This run uses the IHP SG13G2 PDK with a modified .lib file. The gates' delay, capacitance and power values were changed, so the results differ from those of the original IHP SG13G2. The other PDK files (.lef, .gds, wire RC) are unchanged.

[src/rtl/display_scan_controller.sv]
// display_scan_controller: double-dabble binary-to-BCD converter feeding a
// multiplexed four-digit display scanner with leading-zero blanking.
module display_scan_controller #(
    parameter int SCAN_DIV = 50000
) (
    input  logic        clk,
    input  logic        rst_n,
    input  logic        load,
    input  logic [13:0] value,
    output logic        busy,
    output logic        overflow,
    output logic [3:0]  digit_nibble,
    output logic [3:0]  digit_en
);
    typedef enum logic [1:0] {IDLE, CONVERT, LATCH} state_t;
    state_t      state, state_nxt;
    logic [29:0] sr, sr_nxt, adj;
    logic [3:0]  iter, iter_nxt;
    logic        ovf_cap, ovf_cap_nxt, overflow_nxt;
    logic [15:0] disp, disp_nxt;
    logic [15:0] cnt, cnt_nxt;
    logic [1:0]  idx, idx_nxt;
    logic        wrap, blank;
    logic [3:0]  nib_nxt, en_nxt;

    assign busy = state != IDLE;

    // sr holds {bcd[15:0], bin[13:0]}; correct BCD nibbles before each shift
    always_comb begin
        adj = sr;
        for (int i = 0; i < 4; i++)
            adj[14+4*i +: 4] = sr[14+4*i +: 4] >= 4'd5 ? sr[14+4*i +: 4] + 4'd3 : sr[14+4*i +: 4];
    end

    always_comb begin
        state_nxt    = state;
        sr_nxt       = sr;
        iter_nxt     = iter;
        ovf_cap_nxt  = ovf_cap;
        disp_nxt     = disp;
        overflow_nxt = overflow;
        case (state)
            IDLE: if (load) begin
                sr_nxt      = {16'd0, value > 14'd9999 ? 14'd9999 : value};
                ovf_cap_nxt = value > 14'd9999;
                iter_nxt    = 4'd0;
                state_nxt   = CONVERT;
            end
            CONVERT: begin
                sr_nxt    = adj << 1;
                iter_nxt  = iter + 4'd1;
                state_nxt = iter == 4'd13 ? LATCH : CONVERT;
            end
            LATCH: begin
                disp_nxt     = sr[29:14];
                overflow_nxt = ovf_cap;
                state_nxt    = IDLE;
            end
            default: state_nxt = IDLE;
        endcase
    end

    // outputs are registered from next-state values so they track idx/disp exactly
    always_comb begin
        wrap    = cnt == 16'(SCAN_DIV - 1);
        cnt_nxt = wrap ? 16'd0 : cnt + 16'd1;
        idx_nxt = wrap ? idx + 2'd1 : idx;
        nib_nxt = disp_nxt[{idx_nxt, 2'b00} +: 4];
        blank   = idx_nxt == 2'd3 ? disp_nxt[15:12] == 4'd0 :
                  idx_nxt == 2'd2 ? disp_nxt[15:8] == 8'd0 :
                  idx_nxt == 2'd1 ? disp_nxt[15:4] == 12'd0 : 1'b0;
        en_nxt  = blank ? 4'b1111 : ~(4'b0001 << idx_nxt);
    end

    always_ff @(posedge clk or negedge rst_n) begin
        if (!rst_n) begin
            state        <= IDLE;
            sr           <= '0;
            iter         <= '0;
            ovf_cap      <= 1'b0;
            overflow     <= 1'b0;
            disp         <= '0;
            cnt          <= '0;
            idx          <= '0;
            digit_nibble <= 4'h0;
            digit_en     <= 4'b1110;
        end else begin
            state        <= state_nxt;
            sr           <= sr_nxt;
            iter         <= iter_nxt;
            ovf_cap      <= ovf_cap_nxt;
            overflow     <= overflow_nxt;
            disp         <= disp_nxt;
            cnt          <= cnt_nxt;
            idx          <= idx_nxt;
            digit_nibble <= nib_nxt;
            digit_en     <= en_nxt;
        end
    end
endmodule

[config.mk]
export PLATFORM = ihp-sg13g2
export DESIGN_NAME = display_scan_controller
export DESIGN_NICKNAME = d
export VERILOG_FILES = /design/src/rtl/display_scan_controller.sv
export SDC_FILE = /design/constraint.sdc
export NUM_CORES = 1
export LEC_CHECK = 0
export ABC_AREA = 1
export BUFFER_PORTS_ARGS = -buffer_cell sg13g2_buf_2
export CORE_ASPECT_RATIO = 1.4
export CORE_MARGIN = 24
export CORE_UTILIZATION = 57
export DETAILED_ROUTE_END_ITERATION = 10
export LIB_FILES = /design/modified/sg13g2_stdcell_typ_1p20V_25C.lib
export PLACE_DENSITY = 0.79
export SETUP_SLACK_MARGIN = 0.2
export SLEW_MARGIN = 25
export SYNTH_ARGS = -nofsm -noshare
export SYNTH_HDL_FRONTEND = slang
export SYNTH_SLANG_ARGS = --single-unit
[constraint.sdc]
create_clock -name clk -period 3.79 [get_ports clk]
set_input_delay 0.379 -clock clk [delete_from_list [all_inputs] [get_ports clk]]
set_output_delay 0.379 -clock clk [all_outputs]
set_load 0.02 [all_outputs]
[ihp-sg13g2_excerpts/config.mk]
# Some lines of ihp-sg13g2/config.mk
# A value set with ?= is a default, which the design's own settings replace.
export DONT_USE_CELLS += \
sg13g2_lgcp_1 \
sg13g2_sighold \
sg13g2_slgcp_1 \
sg13g2_dfrbp_2
export MIN_ROUTING_LAYER    ?= Metal2
export MAX_ROUTING_LAYER    ?= Metal5
[ihp-sg13g2_excerpts/tech.lef]
# Some lines of ihp-sg13g2/lef/sg13g2_tech.lef
LAYER Metal2
  TYPE ROUTING ;
  DIRECTION VERTICAL ;
  PITCH 0.48 ;
  WIDTH 0.20 ;
END Metal2
LAYER Metal3
  TYPE ROUTING ;
  DIRECTION HORIZONTAL ;
  PITCH 0.42 ;
  WIDTH 0.20 ;
END Metal3
LAYER Metal4
  TYPE ROUTING ;
  DIRECTION VERTICAL ;
  PITCH 0.48 ;
  WIDTH 0.20 ;
END Metal4
LAYER Metal5
  TYPE ROUTING ;
  DIRECTION HORIZONTAL ;
  PITCH 0.42 ;
  WIDTH 0.20 ;
END Metal5
# Some lines of ihp-sg13g2/lef/sg13g2_stdcell.lef
SITE CoreSite
  CLASS CORE ;
  SIZE 0.48 BY 3.78 ;
END CoreSite
[ihp-sg13g2_excerpts/setRC.tcl]
# Some lines of ihp-sg13g2/setRC.tcl
# kohm/um and pF/um, for estimates until the routed wires are extracted.
set_layer_rc -layer Metal2 -resistance 2.53519E-03 -capacitance 1.69121E-04
set_layer_rc -layer Metal3 -resistance 1.54329E-03 -capacitance 1.82832E-04
set_layer_rc -layer Metal4 -resistance 6.31424E-04 -capacitance 1.66454E-04
set_layer_rc -layer Metal5 -resistance 6.84051E-04 -capacitance 8.57431E-05
set_wire_rc -signal -resistance 2.07259E-03 -capacitance 1.73072E-04
set_wire_rc -clock -resistance 2.48603E-03 -capacitance 1.44812E-04
[ihp-sg13g2_excerpts/modified/cells.lib]
/* Modified .lib (not the original IHP SG13G2 values) */
/* An excerpt, not the whole library; the values are the modified ones that the flow read. Cells:
   for some kinds of gate, the type with the most instances after synthesis of the first run. Some
   cells of the worst setup path after layout of the first run are included. Delay tables are given
   for some arcs of that path, cut to the rows and columns near its slews and loads. Further tables
   are examples, with their first few index points only. Everything else is left out. */
/* /design/modified/sg13g2_stdcell_typ_1p20V_25C.lib (modified) */
library (sg13g2_stdcell_typ_1p20V_25C) {
  delay_model : table_lookup;
  capacitive_load_unit (1,pf);
  leakage_power_unit : "1pW";
  time_unit : "1ns";
  voltage_unit : "1V";
  nom_voltage : 1.2;
  power_lut_template (POWER_7x7ds1) {
    variable_1 : input_transition_time;
    variable_2 : total_output_net_capacitance;
  }
  lu_table_template (TIMING_DELAY_7x7ds1) {
    variable_1 : input_net_transition;
    variable_2 : total_output_net_capacitance;
  }
  power_lut_template (passive_POWER_7x1ds1) {
    variable_1 : input_transition_time;
  }
  cell (sg13g2_a21oi_1) {
    area : 9.072;
    cell_leakage_power : 51.5147;
    pin (Y) {
      direction : "output";
      function : "!((A1*A2)+B1)";
      timing () {
        related_pin : "A1";
        timing_sense : negative_unate;
        timing_type : combinational;
        cell_fall (TIMING_DELAY_7x7ds1) {
          index_1 ("0.0186, 0.0966, 0.174");
          index_2 ("0.001, 0.0234, 0.039");
          values ( \
            "0.0347487, 0.118164, 0.174507", \
            "0.0603967, 0.155133, 0.211984", \
            "0.0764423, 0.187648, 0.247662" \
          );
        }
      }
    }
    pin (A1) {
      direction : "input";
      capacitance : 0.00271253;
    }
    pin (A2) {
      direction : "input";
      capacitance : 0.00274454;
    }
    pin (B1) {
      direction : "input";
      capacitance : 0.00259046;
    }
  }
  cell (sg13g2_and2_1) {
    area : 9.072;
    cell_leakage_power : 85.3182;
    pin (X) {
      direction : "output";
      function : "(A*B)";
      timing () {
        related_pin : "A";
        timing_sense : positive_unate;
        timing_type : combinational;
        cell_rise (TIMING_DELAY_7x7ds1) {
          index_1 ("0.0186, 0.0966");
          index_2 ("0.001, 0.0234");
          values ( \
            "0.0576788, 0.117521", \
            "0.0856839, 0.146373" \
          );
        }
      }
    }
    pin (A) {
      direction : "input";
      capacitance : 0.00183064;
    }
    pin (B) {
      direction : "input";
      capacitance : 0.00182601;
    }
  }
  cell (sg13g2_buf_1) {
    area : 7.2576;
    cell_leakage_power : 51.849;
    pin (X) {
      direction : "output";
      function : "A";
      timing () {
        related_pin : "A";
        timing_sense : positive_unate;
        timing_type : combinational;
        cell_rise (TIMING_DELAY_7x7ds1) {
          index_1 ("0.0966, 0.174, 0.3294");
          index_2 ("0.001, 0.0234, 0.039, 0.0648");
          values ( \
            "0.112845, 0.20295, 0.26231, 0.359978", \
            "0.141152, 0.232259, 0.291506, 0.389339", \
            "0.180755, 0.275677, 0.334813, 0.432204" \
          );
        }
      }
    }
    pin (A) {
      direction : "input";
      capacitance : 0.00149384;
    }
  }
  cell (sg13g2_dfrbpq_1) {
    area : 48.9888;
    cell_leakage_power : 316.52;
    pin (Q) {
      direction : "output";
      function : "IQ";
      timing () {
        related_pin : "CLK";
        timing_sense : non_unate;
        timing_type : rising_edge;
        cell_rise (TIMING_DELAY_7x7ds1) {
          index_1 ("0.0186, 0.0966");
          index_2 ("0.001, 0.0234");
          values ( \
            "0.132865, 0.188323", \
            "0.164801, 0.220747" \
          );
        }
      }
    }
    pin (CLK) {
      direction : "input";
      capacitance : 0.00191108;
      internal_power () {
        rise_power (passive_POWER_7x1ds1) {
          index_1 ("0.0186, 0.0966, 0.174");
          values ( \
            "0.0112677, 0.0108737, 0.0109006" \
          );
        }
      }
    }
    pin (D) {
      direction : "input";
      capacitance : 0.000979538;
    }
    pin (RESET_B) {
      direction : "input";
      capacitance : 0.0035098;
    }
    ff (IQ,IQN) {
      clear : "RESET_B'";
      clocked_on : "CLK";
      next_state : "D";
    }
  }
  cell (sg13g2_inv_1) {
    area : 5.4432;
    cell_leakage_power : 39.062;
    pin (Y) {
      direction : "output";
      function : "!(A)";
    }
    pin (A) {
      direction : "input";
      capacitance : 0.00237998;
    }
  }
  cell (sg13g2_inv_2) {
    area : 7.2576;
    pin (Y) {
      direction : "output";
      function : "!(A)";
      timing () {
        related_pin : "A";
        timing_sense : negative_unate;
        timing_type : combinational;
        cell_fall (TIMING_DELAY_7x7ds1) {
          index_1 ("0.0186, 0.0966, 0.174");
          index_2 ("0.001, 0.0468");
          values ( \
            "0.0259542, 0.1075", \
            "0.0513272, 0.175874", \
            "0.0644433, 0.226785" \
          );
        }
      }
    }
    pin (A) {
      direction : "input";
      capacitance : 0.00471015;
    }
  }
  cell (sg13g2_nand2_1) {
    area : 7.2576;
    cell_leakage_power : 64.184;
    pin (Y) {
      direction : "output";
      function : "!(A*B)";
      timing () {
        related_pin : "B";
        timing_sense : negative_unate;
        timing_type : combinational;
        cell_rise (TIMING_DELAY_7x7ds1) {
          index_1 ("0.0186, 0.0966");
          index_2 ("0.001, 0.0234");
          values ( \
            "0.0299214, 0.101968", \
            "0.0590274, 0.150824" \
          );
        }
      }
      internal_power () {
        related_pin : "B";
        rise_power (POWER_7x7ds1) {
          index_1 ("0.0186, 0.0966, 0.174");
          index_2 ("0.001, 0.0234, 0.039");
          values ( \
            "0.00218669, 0.00235208, 0.00232441", \
            "0.00201568, 0.00219948, 0.00220531", \
            "0.0021461, 0.00213035, 0.00217195" \
          );
        }
      }
    }
    pin (A) {
      direction : "input";
      capacitance : 0.00256848;
    }
    pin (B) {
      direction : "input";
      capacitance : 0.00265053;
    }
  }
  cell (sg13g2_nor2_1) {
    area : 7.2576;
    cell_leakage_power : 66.3388;
    pin (Y) {
      direction : "output";
      function : "!(A+B)";
      internal_power () {
        related_pin : "B";
        rise_power (POWER_7x7ds1) {
          index_1 ("0.0186, 0.0966");
          index_2 ("0.001, 0.0234");
          values ( \
            "0.00186792, 0.00221729", \
            "0.00179816, 0.00200548" \
          );
        }
      }
    }
    pin (A) {
      direction : "input";
      capacitance : 0.0022501;
    }
    pin (B) {
      direction : "input";
      capacitance : 0.0021601;
    }
  }
  cell (sg13g2_nor2_2) {
    area : 10.8864;
    pin (Y) {
      direction : "output";
      function : "!(A+B)";
      timing () {
        related_pin : "B";
        timing_sense : negative_unate;
        timing_type : combinational;
        cell_rise (TIMING_DELAY_7x7ds1) {
          index_1 ("0.0186, 0.0966, 0.174");
          index_2 ("0.0234, 0.039, 0.0648");
          values ( \
            "0.147983, 0.216013, 0.327444", \
            "0.198531, 0.268088, 0.3803", \
            "0.240803, 0.316513, 0.431815" \
          );
        }
      }
    }
    pin (A) {
      direction : "input";
      capacitance : 0.00429446;
    }
    pin (B) {
      direction : "input";
      capacitance : 0.0041472;
    }
  }
  cell (sg13g2_o21ai_1) {
    area : 9.072;
    cell_leakage_power : 62.0536;
    pin (Y) {
      direction : "output";
      function : "!((A1+A2)*B1)";
      timing () {
        related_pin : "A1";
        timing_sense : negative_unate;
        timing_type : combinational;
        cell_rise (TIMING_DELAY_7x7ds1) {
          index_1 ("0.0186, 0.0966, 0.174");
          index_2 ("0.001, 0.0234");
          values ( \
            "0.0782046, 0.261644", \
            "0.111558, 0.299557", \
            "0.133244, 0.332005" \
          );
        }
      }
    }
    pin (A1) {
      direction : "input";
      capacitance : 0.00316926;
    }
    pin (A2) {
      direction : "input";
      capacitance : 0.00314016;
    }
    pin (B1) {
      direction : "input";
      capacitance : 0.00301705;
    }
  }
  cell (sg13g2_xnor2_1) {
    area : 14.5152;
    cell_leakage_power : 130.494;
    pin (Y) {
      direction : "output";
      function : "!(A^B)";
      timing () {
        related_pin : "A";
        timing_sense : non_unate;
        timing_type : combinational;
        cell_rise (TIMING_DELAY_7x7ds1) {
          index_1 ("0.0186, 0.0966");
          index_2 ("0.001, 0.0234, 0.039");
          values ( \
            "0.0543961, 0.186415, 0.276347", \
            "0.0819378, 0.218583, 0.308879" \
          );
        }
      }
    }
    pin (A) {
      direction : "input";
      capacitance : 0.00505961;
    }
    pin (B) {
      direction : "input";
      capacitance : 0.00457948;
    }
  }
}
# results with the modified .lib
### The excerpt's cells in the synthesized netlist of the first run

Cells by type
* dfrbpq_1: count 80, total area 3919.1 µm²
* inv_1: count 52, total area 283.0 µm²
* nand2_1: count 49, total area 355.6 µm²
* nor2_1: count 42, total area 304.8 µm²
* a21oi_1: count 31, total area 281.2 µm²
* o21ai_1: count 30, total area 272.2 µm²
* buf_1: count 9, total area 65.3 µm²
* xnor2_1: count 8, total area 116.1 µm²
* and2_1: count 7, total area 63.5 µm²
* inv_2: count 2, total area 14.5 µm²
* nor2_2: count 1, total area 10.9 µm²
* other types (19): count 84, total area 950.2 µm²
* all cells: count 395, total area 6636.5 µm²

### Slew, load and delay along the final worst setup path of the first run

With extracted wires. A load is pins plus wire; the timer also models wire resistance, so a delay can differ from the table's value at that load.

* path kind: register to register
* launch clock arrival: 0.4137 ns

Arcs
* dfrbpq_1: arc CLK -> Q, edges rise -> rise, wire delay to the input 0.0000 ns, input transition 0.0429 ns, fanout 2, load 0.0083 pF, cell delay 0.1608 ns
* inv_2: arc A -> Y, edges rise -> fall, wire delay to the input 0.0001 ns, input transition 0.0370 ns, fanout 3, load 0.0142 pF, cell delay 0.0583 ns
* nor2_2: arc B -> Y, edges fall -> rise, wire delay to the input 0.0001 ns, input transition 0.0447 ns, fanout 8, load 0.0313 pF, cell delay 0.1992 ns
* buf_1: arc A -> X, edges rise -> rise, wire delay to the input 0.0005 ns, input transition 0.2137 ns, fanout 7, load 0.0218 pF, cell delay 0.2366 ns
* buf_1: arc A -> X, edges rise -> rise, wire delay to the input 0.0002 ns, input transition 0.1332 ns, fanout 8, load 0.0276 pF, cell delay 0.2329 ns
* a21oi_1: arc A2 -> Y, edges rise -> fall, wire delay to the input 0.0001 ns, input transition 0.1618 ns, fanout 3, load 0.0101 pF, cell delay 0.1185 ns
* nor3_1: arc A -> Y, edges fall -> rise, wire delay to the input 0.0000 ns, input transition 0.0818 ns, fanout 1, load 0.0044 pF, cell delay 0.1912 ns
* nand3_1: arc C -> Y, edges rise -> fall, wire delay to the input 0.0000 ns, input transition 0.1462 ns, fanout 1, load 0.0048 pF, cell delay 0.1343 ns
* nand2_1: arc B -> Y, edges fall -> rise, wire delay to the input 0.0000 ns, input transition 0.0835 ns, fanout 1, load 0.0031 pF, cell delay 0.0623 ns
* nand2_1: arc A -> Y, edges rise -> fall, wire delay to the input 0.0000 ns, input transition 0.0436 ns, fanout 1, load 0.0037 pF, cell delay 0.0561 ns
* nand2_1: arc A -> Y, edges fall -> rise, wire delay to the input 0.0000 ns, input transition 0.0633 ns, fanout 2, load 0.0066 pF, cell delay 0.0607 ns
* a21oi_1: arc A1 -> Y, edges rise -> fall, wire delay to the input 0.0000 ns, input transition 0.0680 ns, fanout 1, load 0.0020 pF, cell delay 0.0550 ns

* data arrival time: 1.9807 ns
* required time: 4.0916 ns
* setup slack: 2.1109 ns

# results with the modified .lib
==> flow_summary.ini, run 1 <==
[logic_synthesis]
synth.cell_area_um2 = 6640
synth_ff_type = dfrbpq_1
synth_seq_cells = 80
synth_cells = 395
synth_cell_types = 30
synth_top_cell_by_area = dfrbpq_1
yosysSeqAreaShare_pct = 59.1
synth.most_common_cell = dfrbpq_1
syn_nets = 412
synth_top_area_share_pct = 59.1
ys_top_cells_by_count = 80 x dfrbpq_1, 52 x inv_1, 49 x nand2_1
yosysWarnings = 1
synth_area_leaders = dfrbpq_1 59%, nand2_1 5.4%, nor2_1 4.6%, inv_1 4.3%, a21oi_1 4.2%
synth.avg_cell_area_um2 = 16.8

[critical_path]
start_kind = flop
r2r_end = digit_en[2]
critPathRequiredTime_ns = 4.09
startpoint = state[1]
crit_path_max_fanout = 8
rr_worst_depth = 11
crit_arrival_ns = 1.98
crit_type = reg2reg
r2r_start = state[1]
reg2reg_slack_ns = 2.11
end_kind = flop

[place]
place_inst = 437
dp.final_hpwl_um = 7870
gp_congestion = 0.485
portBuffers = 26
placed_area_um2 = 6950

[route]
top_layer = Metal4
drc = 0
via_count = 2769
antenna_left = 0
vias_per_cell = 6.10
metal4_length_um = 284
wl_per_cell_um = 22.2
routed_wl_um = 10100
dr.pass1.iters = 4
drt_iter0_drc = 174
wl_metal2_um = 6030
wl_metal3_um = 3750

[final_layout]
final_nets = 473
area_delta_synth_final_pct = 10.6
diodes = 0
fin_cells = 454
drive_gt1_share_pct = 11.2
nFillCells = 557
finalCoreUtilization_pct = 64.5
design_area_um2 = 7340

[sta]
setup_violations = 0
finalHoldViolations = 0
finalSetupTns_ns = 0
maxSlewViolCount = 0
worst_pin_slew_ns = 0.383
fin_crit_ns = 1.68
fin_skew_ns = 0.00662
period_share_pct = 44.3
max_freq_mhz = 596
drv_fanout = 1
slew_headroom_pct = 84.7
rsz0062_at_grt = no

[power_and_ir_drop]
netSwitchingPower_uw = 535
intPower_uw = 1950
p_per_area_nw_per_um2 = 338
seq_power_share_pct = 65.7
swShare_pct = 21.5
p_clk_share_pct = 14.2
power_frac_comb_pct = 20.1
ir_drop_mv = 3.03
leakage_uw = 0.179

[floorplan]
die_h_um = 176
core_um2 = 11400
num_tap_cells = 0
initial_core_util_pct = 58.3
num_rows = 33
io_pins = 27
design.die.area_um2 = 24500
die_width_um = 139

[global_routing]
grt_pass1_vias = 2788
grt_pass1_wl_um = 16800
grt.total_usage_pct = 6.06
grt_max_degree = 17
grt_remaining_overflow = 0
antenna_found_initial = 0

[worst_hold_path]
holdPathStages = 3
hold_end = sr[7]
min_from = value[7]
hp-class = in2reg

[clocking]
cts_sinks = 80
cts_buffers = 17
tritoncts = done
htreeDepth = 4
clockBufferDepth = 2
clkTransAtPathRegs_ns = 0.04
ctsResizeCount = 0
cts_root_buffer = buf_4
cts_setup_buffers = 0
hold_buffers = 0
insertion_delay_ns = 0.41

[run_status]
violations = max-fanout violations
status = finished with violations

[flow_run]
drv_cap = 0
==> layout by cell type, fill, tap and decap left out <==
cell,synthesis,final
nor4_1,4,4
and2_1,7,7
nor3_1,13,13
inv_2,2,2
buf_8,2,16
nand2b_1,2,2
nand2_2,1,1
a21o_1,1,1
xnor2_1,8,8
nand4_1,5,5
nor3_2,1,1
and3_1,2,2
nand3b_1,4,4
nand2_1,49,49
inv_1,52,52
nand3_1,10,10
buf_4,1,1
a21oi_1,31,31
xor2_1,6,6
a221oi_1,6,6
nor2b_2,2,2
dfrbpq_1,80,80
nor2_2,1,1
nor2b_1,7,7
buf_2,1,26
buf_1,9,29
o21ai_1,30,30
and3_2,1,1
nor2_1,42,42
a22oi_1,15,15
==> registers in the layout (all words and copies together) (netlist names) <==
signal,flops
overflow,1
disp,16
cnt,16
digit_en,4
ovf_cap,1
idx,2
iter,4
state,2
digit_nibble,4
sr,30
==> cell families (layout without fill, tap and decap cells) <==
| family | Yosys count | in the layout | share of synthesized area, % |
|---|---|---|---|
| compound gates | 83 | 83 | 12.3 |
| xor+xnor | 14 | 14 | 3.06 |
| buf+inv | 67 | 126 | 6.53 |
| simple gates | 151 | 151 | 19.1 |
| flops | 80 | 80 | 59.1 |
==> worst max path at each step <==
| stage | to | slack (ns) | cells past startpoint |
|---|---|---|---|
| 2_1_floorplan | cnt[15] | 2.52 | 7 |
| 3_3_place_gp | sr[3] | 2.16 | 7 |
| 3_5_place_dp | ovf_cap | 2.10 | 6 |
| 4_1_cts | digit_en[2] | 2.12 | 11 |
| 5_1_grt | digit_en[1] | 1.85 | 11 |
| 6_report | digit_en[2] | 2.11 | 11 |
==> through the flow <==
| step | total power [uW] | hold slack (ns) | setup slack (ns) |
|---|---|---|---|
| after detailed placement | 2150 | 0.232 | 2.10 |
| final | 2480 | 0.169 | 2.11 |
| after global placement | 2120 | 0.228 | 2.16 |
| after global routing | 2630 | 0.152 | 1.85 |
| after floorplan | 1990 | 0.216 | 2.52 |
| after CTS | 2500 | 0.161 | 2.12 |
==> area by class of cell <==
cell class | count | area, um2 | area share (%)
Inverter | 54 | 298 | 4.05
Clock buffer | 17 | 392 | 5.34
Sequential cell | 80 | 3920 | 53.4
Multi-Input combinational cell | 248 | 2280 | 31.1
Timing Repair Buffer | 55 | 446 | 6.08
==> worst max-delay path, stage by stage, from the launching register on <==
cell and delay, ns:
dfrbpq_1 0.16, inv_2 0.06, nor2_2 0.20, buf_1 0.24, buf_1 0.23, a21oi_1 0.12, nor3_1 0.19, nand3_1 0.13
nand2_1 0.06, nand2_1 0.06, nand2_1 0.06, a21oi_1 0.05
==> power groups by stage <==
stage | Clock (uW) | Combinational [uW] | Sequential, uW
detailed placement | 0 | 504 | 1650
CTS | 362 | 507 | 1630
global placement | 0 | 481 | 1640
global route | 392 | 584 | 1650
floorplan | 0 | 358 | 1630
finish | 352 | 500 | 1630
==> layer usage <==
layer,up-vias,global-route usage (%)
Metal4,0,0.0378
Metal2,1223,17.2
Metal5,-,0
Metal3,48,8.10
Metal1,1498,-
Power figures use the tool's default switching activity.
==> run 2: changes to the inputs <==
==> constraint.sdc (replaced) <==
create_clock -name clk -period 1.7 [get_ports clk]
set_input_delay 0.17 -clock clk [delete_from_list [all_inputs] [get_ports clk]]
set_output_delay 0.17 -clock clk [all_outputs]
set_load 0.02 [all_outputs]
# results with the modified .lib
==> flow_summary.ini, run 2 (synthesis gave the netlist of run 1 again) <==
[run_status]
status = finished with violations
violations = max-fanout violations

[critical_path]
crit_type = reg2reg
crit_chain = inv_4 -> nor2_2 -> buf_8 -> nor2b_1 -> a21oi_1 -> nand2_2 -> nor3_2 -> nand3_1 -> nand2_2 -> nand2_2 -> nand2_2 -> a21oi_1
worst_path_max_delay_cell = buf_8
rr_worst_depth = 12
cp_common_cell = nand2_2
cp-endpoint = digit_en[1]
end_kind = flop
critPathRequiredTime_ns = 1.99
critPathMaxStageDelay_ns = 0.18
start_kind = flop
r2r_end = digit_en[1]
crit_path_max_fanout = 6
crit_arrival_ns = 1.71
reg2reg_slack_ns = 0.28
startpoint = state[1]
r2r_start = state[1]

[sta]
finalHoldViolations = 0
max_freq_mhz = 703
finalSetupTns_ns = 0
drv_fanout = 1
worst_pin_slew_ns = 0.413
maxSlewViolCount = 0
rsz0062_at_grt = yes
slew_headroom_pct = 83.5
fin_crit_ns = 1.42
setup_violations = 0
period_share_pct = 83.6
fin_skew_ns = 0.00475

[worst_hold_path]
hp-class = in2reg

[place]
dp.final_hpwl_um = 8290
gp_congestion = 0.477
portBuffers = 26

[power_and_ir_drop]
ir_drop_mv = 6.10
leakage_uw = 0.164
swShare_pct = 22.2
power_frac_comb_pct = 21.4
p_per_area_nw_per_um2 = 722
seq_power_share_pct = 64.8
netSwitchingPower_uw = 1250
intPower_uw = 4380
p_clk_share_pct = 13.8

[clocking]
cts_buffers = 17
htreeDepth = 4
cts_sinks = 80
cts_root_buffer = buf_4
clkTransAtPathRegs_ns = 0.04
tritoncts = done
clockBufferDepth = 2
insertion_delay_ns = 0.40

[floorplan]
die_width_um = 139
initial_core_util_pct = 58.3
design.die.area_um2 = 24500
core_um2 = 11400
io_pins = 27
num_rows = 33
num_tap_cells = 0
die_h_um = 176

[global_routing]
grt_pass1_vias = 2913
grt_max_degree = 17
grt_remaining_overflow = 0
grt_pass1_wl_um = 17900
antenna_found_initial = 0
grt.total_usage_pct = 6.51

[route]
drc = 0
drt_iter0_drc = 157
wl_per_cell_um = 23.1
vias_per_cell = 6.26
antenna_left = 0
dr.pass1.iters = 4
via_count = 3036
routed_wl_um = 11200

[final_layout]
drive_gt1_share_pct = 16.5
final_common_cell = dfrbpq_1
top_regs = sr: 30 flops, cnt: 16 flops, disp: 16 flops
largest_reg_flops = 30
diodes = 0
area_delta_synth_final_pct = 17.4
final_nets = 504
regMostFlops = sr
finalCoreUtilization_pct = 68.5
most-common-layout-cells = 75 x dfrbpq_1, 51 x inv_1, 43 x nand2_1, 43 x buf_1, 39 x nor2_1

[flow_run]
drv_cap = 0
==> run 2: cell types whose count changed in the layout (fill, tap and decap cells not counted), sizes merged <==
cell,change
buf,+20
dlygate4sd3,+11
==> run 2: layout make-up <==
type                    instances  area (um2)
multi-input cells             248        2380
fillers                       535        3580
inverters                      54         303
clock buffers                  17         392
repair buffers                 86         797
flip-flops and latches         80        3930
==> run 2: worst min path at each step <==
stage | start | endpoint | slack [ns] | depth (start not counted)
floorplan | cnt[2] | cnt[2] | 0.22 | 1
global placement | cnt[2] | cnt[2] | 0.23 | 1
detailed placement | cnt[2] | cnt[2] | 0.23 | 1
CTS | value[13] | sr[13] | 0.03 | 3
global route | value[13] | sr[13] | 0.01 | 3
finish | value[3] | sr[3] | 0.05 | 3
==> run 2: metal layers <==
metal | track usage [%] | wire length, um | part of all wire, %
Metal3 | 8.34 | 3940 | 35
Metal2 | 18.9 | 6480 | 58
Metal4 | 0.132 | 749 | 6.7
Metal5 | 0 | 27 | 0.24
==> run 2: through the flow <==
stage	cell area [um2]	instances	total power (uW)	hold slack [ns]	setup slack, ns
detailed placement	7000	444	4810	0.233	0.132
floorplan	6640	395	4440	0.216	0.427
CTS	7600	473	5610	0.0256	0.206
global placement	7000	444	4750	0.229	0.227
global route	7790	485	5930	0.0125	0.148
finish	7790	485	5620	0.0496	0.278
==> run 2: worst max-delay path, delay by kind of cell, from the launching register on <==
kind | cells | cell delay (ns)
simple gates | 8 | 0.76
buf+inv | 2 | 0.22
flops | 1 | 0.17
compound gates | 2 | 0.16
==> run 2: power groups by stage <==
stage / Combinational, uW / Sequential [uW] / Clock, uW
after floorplan: 798 / 3640 / 0
after global placement: 1080 / 3660 / 0
after detailed placement: 1140 / 3670 / 0
after CTS: 1170 / 3640 / 802
after global routing: 1370 / 3690 / 875
final: 1200 / 3650 / 776
==> run 2: what timing repair did <==
item	CTS	global route
hold buffers	11	0
resized for setup	3	26
hold endpoints to repair	12	0
setup buffers	1	12
endpoints found under the setup margin	2	11
pin swaps	1	12
==> run 3: changes to the inputs <==
--- a/config.mk
+++ b/config.mk
@@ -9,10 +9,10 @@
 export BUFFER_PORTS_ARGS = -buffer_cell sg13g2_buf_2
 export CORE_ASPECT_RATIO = 1.4
 export CORE_MARGIN = 24
-export CORE_UTILIZATION = 57
+export CORE_UTILIZATION = 53
 export DETAILED_ROUTE_END_ITERATION = 10
 export LIB_FILES = /design/modified/sg13g2_stdcell_typ_1p20V_25C.lib
-export PLACE_DENSITY = 0.79
+export PLACE_DENSITY = 0.77
 export SETUP_SLACK_MARGIN = 0.2
 export SLEW_MARGIN = 25
 export SYNTH_ARGS = -nofsm -noshare
==> constraint.sdc (replaced) <==
create_clock -name clk -period 1.15 [get_ports clk]
set_input_delay 0.115 -clock clk [delete_from_list [all_inputs] [get_ports clk]]
set_output_delay 0.115 -clock clk [all_outputs]
set_load 0.02 [all_outputs]
# results with the modified .lib
==> flow_summary.ini, run 3 (synthesis gave the netlist of run 1 again) <==
[final_layout]
top_regs = sr: 30 flops, cnt: 16 flops, disp: 16 flops
final_nets = 595
largest_reg_flops = 30
diodes = 0
regArea_um2 = 3920
final_common_cell = buf_1
nFillCells = 383
regMostFlops = sr
area_delta_synth_final_pct = 44.8
most-common-layout-cells = 84 x buf_1, 77 x dfrbpq_1, 43 x buf_2, 40 x buf_8, 39 x inv_1
drive_gt1_share_pct = 33.0
multi_input_area_um2 = 2620

[power_and_ir_drop]
ir_drop_mv = 14.1
p_per_area_nw_per_um2 = 995
leakage_uw = 0.157

[route]
vias_per_cell = 6.33
drc = 0
antenna_left = 0
via_count = 3647
wl_per_cell_um = 28.4
routed_wl_um = 16400
drt_iter0_drc = 307
dr.pass1.iters = 4

[sta]
setup_slack_ns = -0.328
finalSetupTns_ns = -5.86
fin_skew_ns = 0.00632
slew_headroom_pct = 87.9
setup_violations = 60
holdWs_ns = 0.136
period_share_pct = 129
finalHoldViolations = 0
max_freq_mhz = 677
drv_fanout = 1
worst_pin_slew_ns = 0.303
maxSlewViolCount = 0
fin_crit_ns = 1.48
rsz0062_at_grt = yes

[clocking]
tritoncts = done
cts_buffers = 17
htreeDepth = 4
clkTransAtPathRegs_ns = 0.05
clockBufferDepth = 2
cts_root_buffer = buf_4
cts_sinks = 80
insertion_delay_ns = 0.41

[floorplan]
num_rows = 34
initial_core_util_pct = 54.6
die_width_um = 143
design.die.area_um2 = 25700
num_tap_cells = 0
io_pins = 27
core_um2 = 12200
die_h_um = 180

[place]
portBuffers = 26
gp_congestion = 0.463
dp.final_hpwl_um = 8870
dpl_worst_slack_ns = -0.235

[global_routing]
grt_max_degree = 17
grt_remaining_overflow = 0
grt_pass1_vias = 3396
grt.total_usage_pct = 7.91
grt_pass1_wl_um = 22600
antenna_found_initial = 0

[run_status]
violations = max-fanout violations, negative setup slack
status = finished with violations

[flow_run]
drv_cap = 0

[worst_hold_path]
hp-class = in2async

[critical_path]
rr_worst_depth = 11
critPathRequiredTime_ns = 1.45
crit_path_max_fanout = 7
crit_arrival_ns = 1.78
end_kind = flop
start_kind = flop
crit_type = reg2reg
## run 3: area by class of cell
type | count | share of cell area, %
inverter | 54 | 3.72
timing repair buffer | 177 | 24.0
multi-input combinational | 248 | 27.3
clock buffer | 17 | 4.08
sequential | 80 | 40.8
## run 3: routing by layer
layer | routed length [um] | global-route usage [%] | up-vias
Metal4 | 1710 | 0.751 | 8
Metal1 | - | - | 1751
Metal3 | 5290 | 9.35 | 215
Metal2 | 9340 | 23.0 | 1673
Metal5 | 38 | 0 | -
## run 3: critical path: stages, from the launching register on
cell      delay, ns
dfrbpq_2       0.16
inv_4          0.05
nor2_2         0.09
buf_8          0.13
buf_1          0.11
buf_8          0.12
o21ai_1        0.13
inv_1          0.11
nor4_2         0.25
nand2_2        0.11
nand2_2        0.05
a21oi_1        0.04
## run 3: worst paths after layout
kind                          start     endpoint  slack (ns)
max                        state[1]  digit_en[2]       -0.33
min                           rst_n       sr[20]        0.14
max reg2reg                state[1]  digit_en[2]       -0.33
min reg2reg                 iter[3]      iter[3]        0.26
max in group asynchronous     rst_n        sr[8]        0.52
min in group clk           value[9]        sr[3]        0.22
## run 3: metrics by stage
step | std cells | power (uW) | utilization (%) | cell area [um2]
6_report | 576 | 9560 | 79.1 | 9610
5_1_grt | 576 | 9970 | 79.1 | 9610
4_1_cts | 557 | 8910 | 74.2 | 9020
3_5_place_dp | 499 | 7230 | 62.0 | 7530
3_3_place_gp | 498 | 7120 | 61.9 | 7520
2_1_floorplan | 395 | 6610 | - | 6780
## run 3: what timing repair did
action	CTS	global route
pin swaps	25	31
gates resized for setup	93	62
setup buffers	26	19
endpoints found under the setup margin	74	76
hold buffers	15	0
hold endpoints to repair	17	0
## run 3: report_power, final
part / internal (uW) / switching [uW]
Clock: 650 / 572
Combinational: 1260 / 1610
Sequential: 5120 / 356
Total: 7020 / 2540
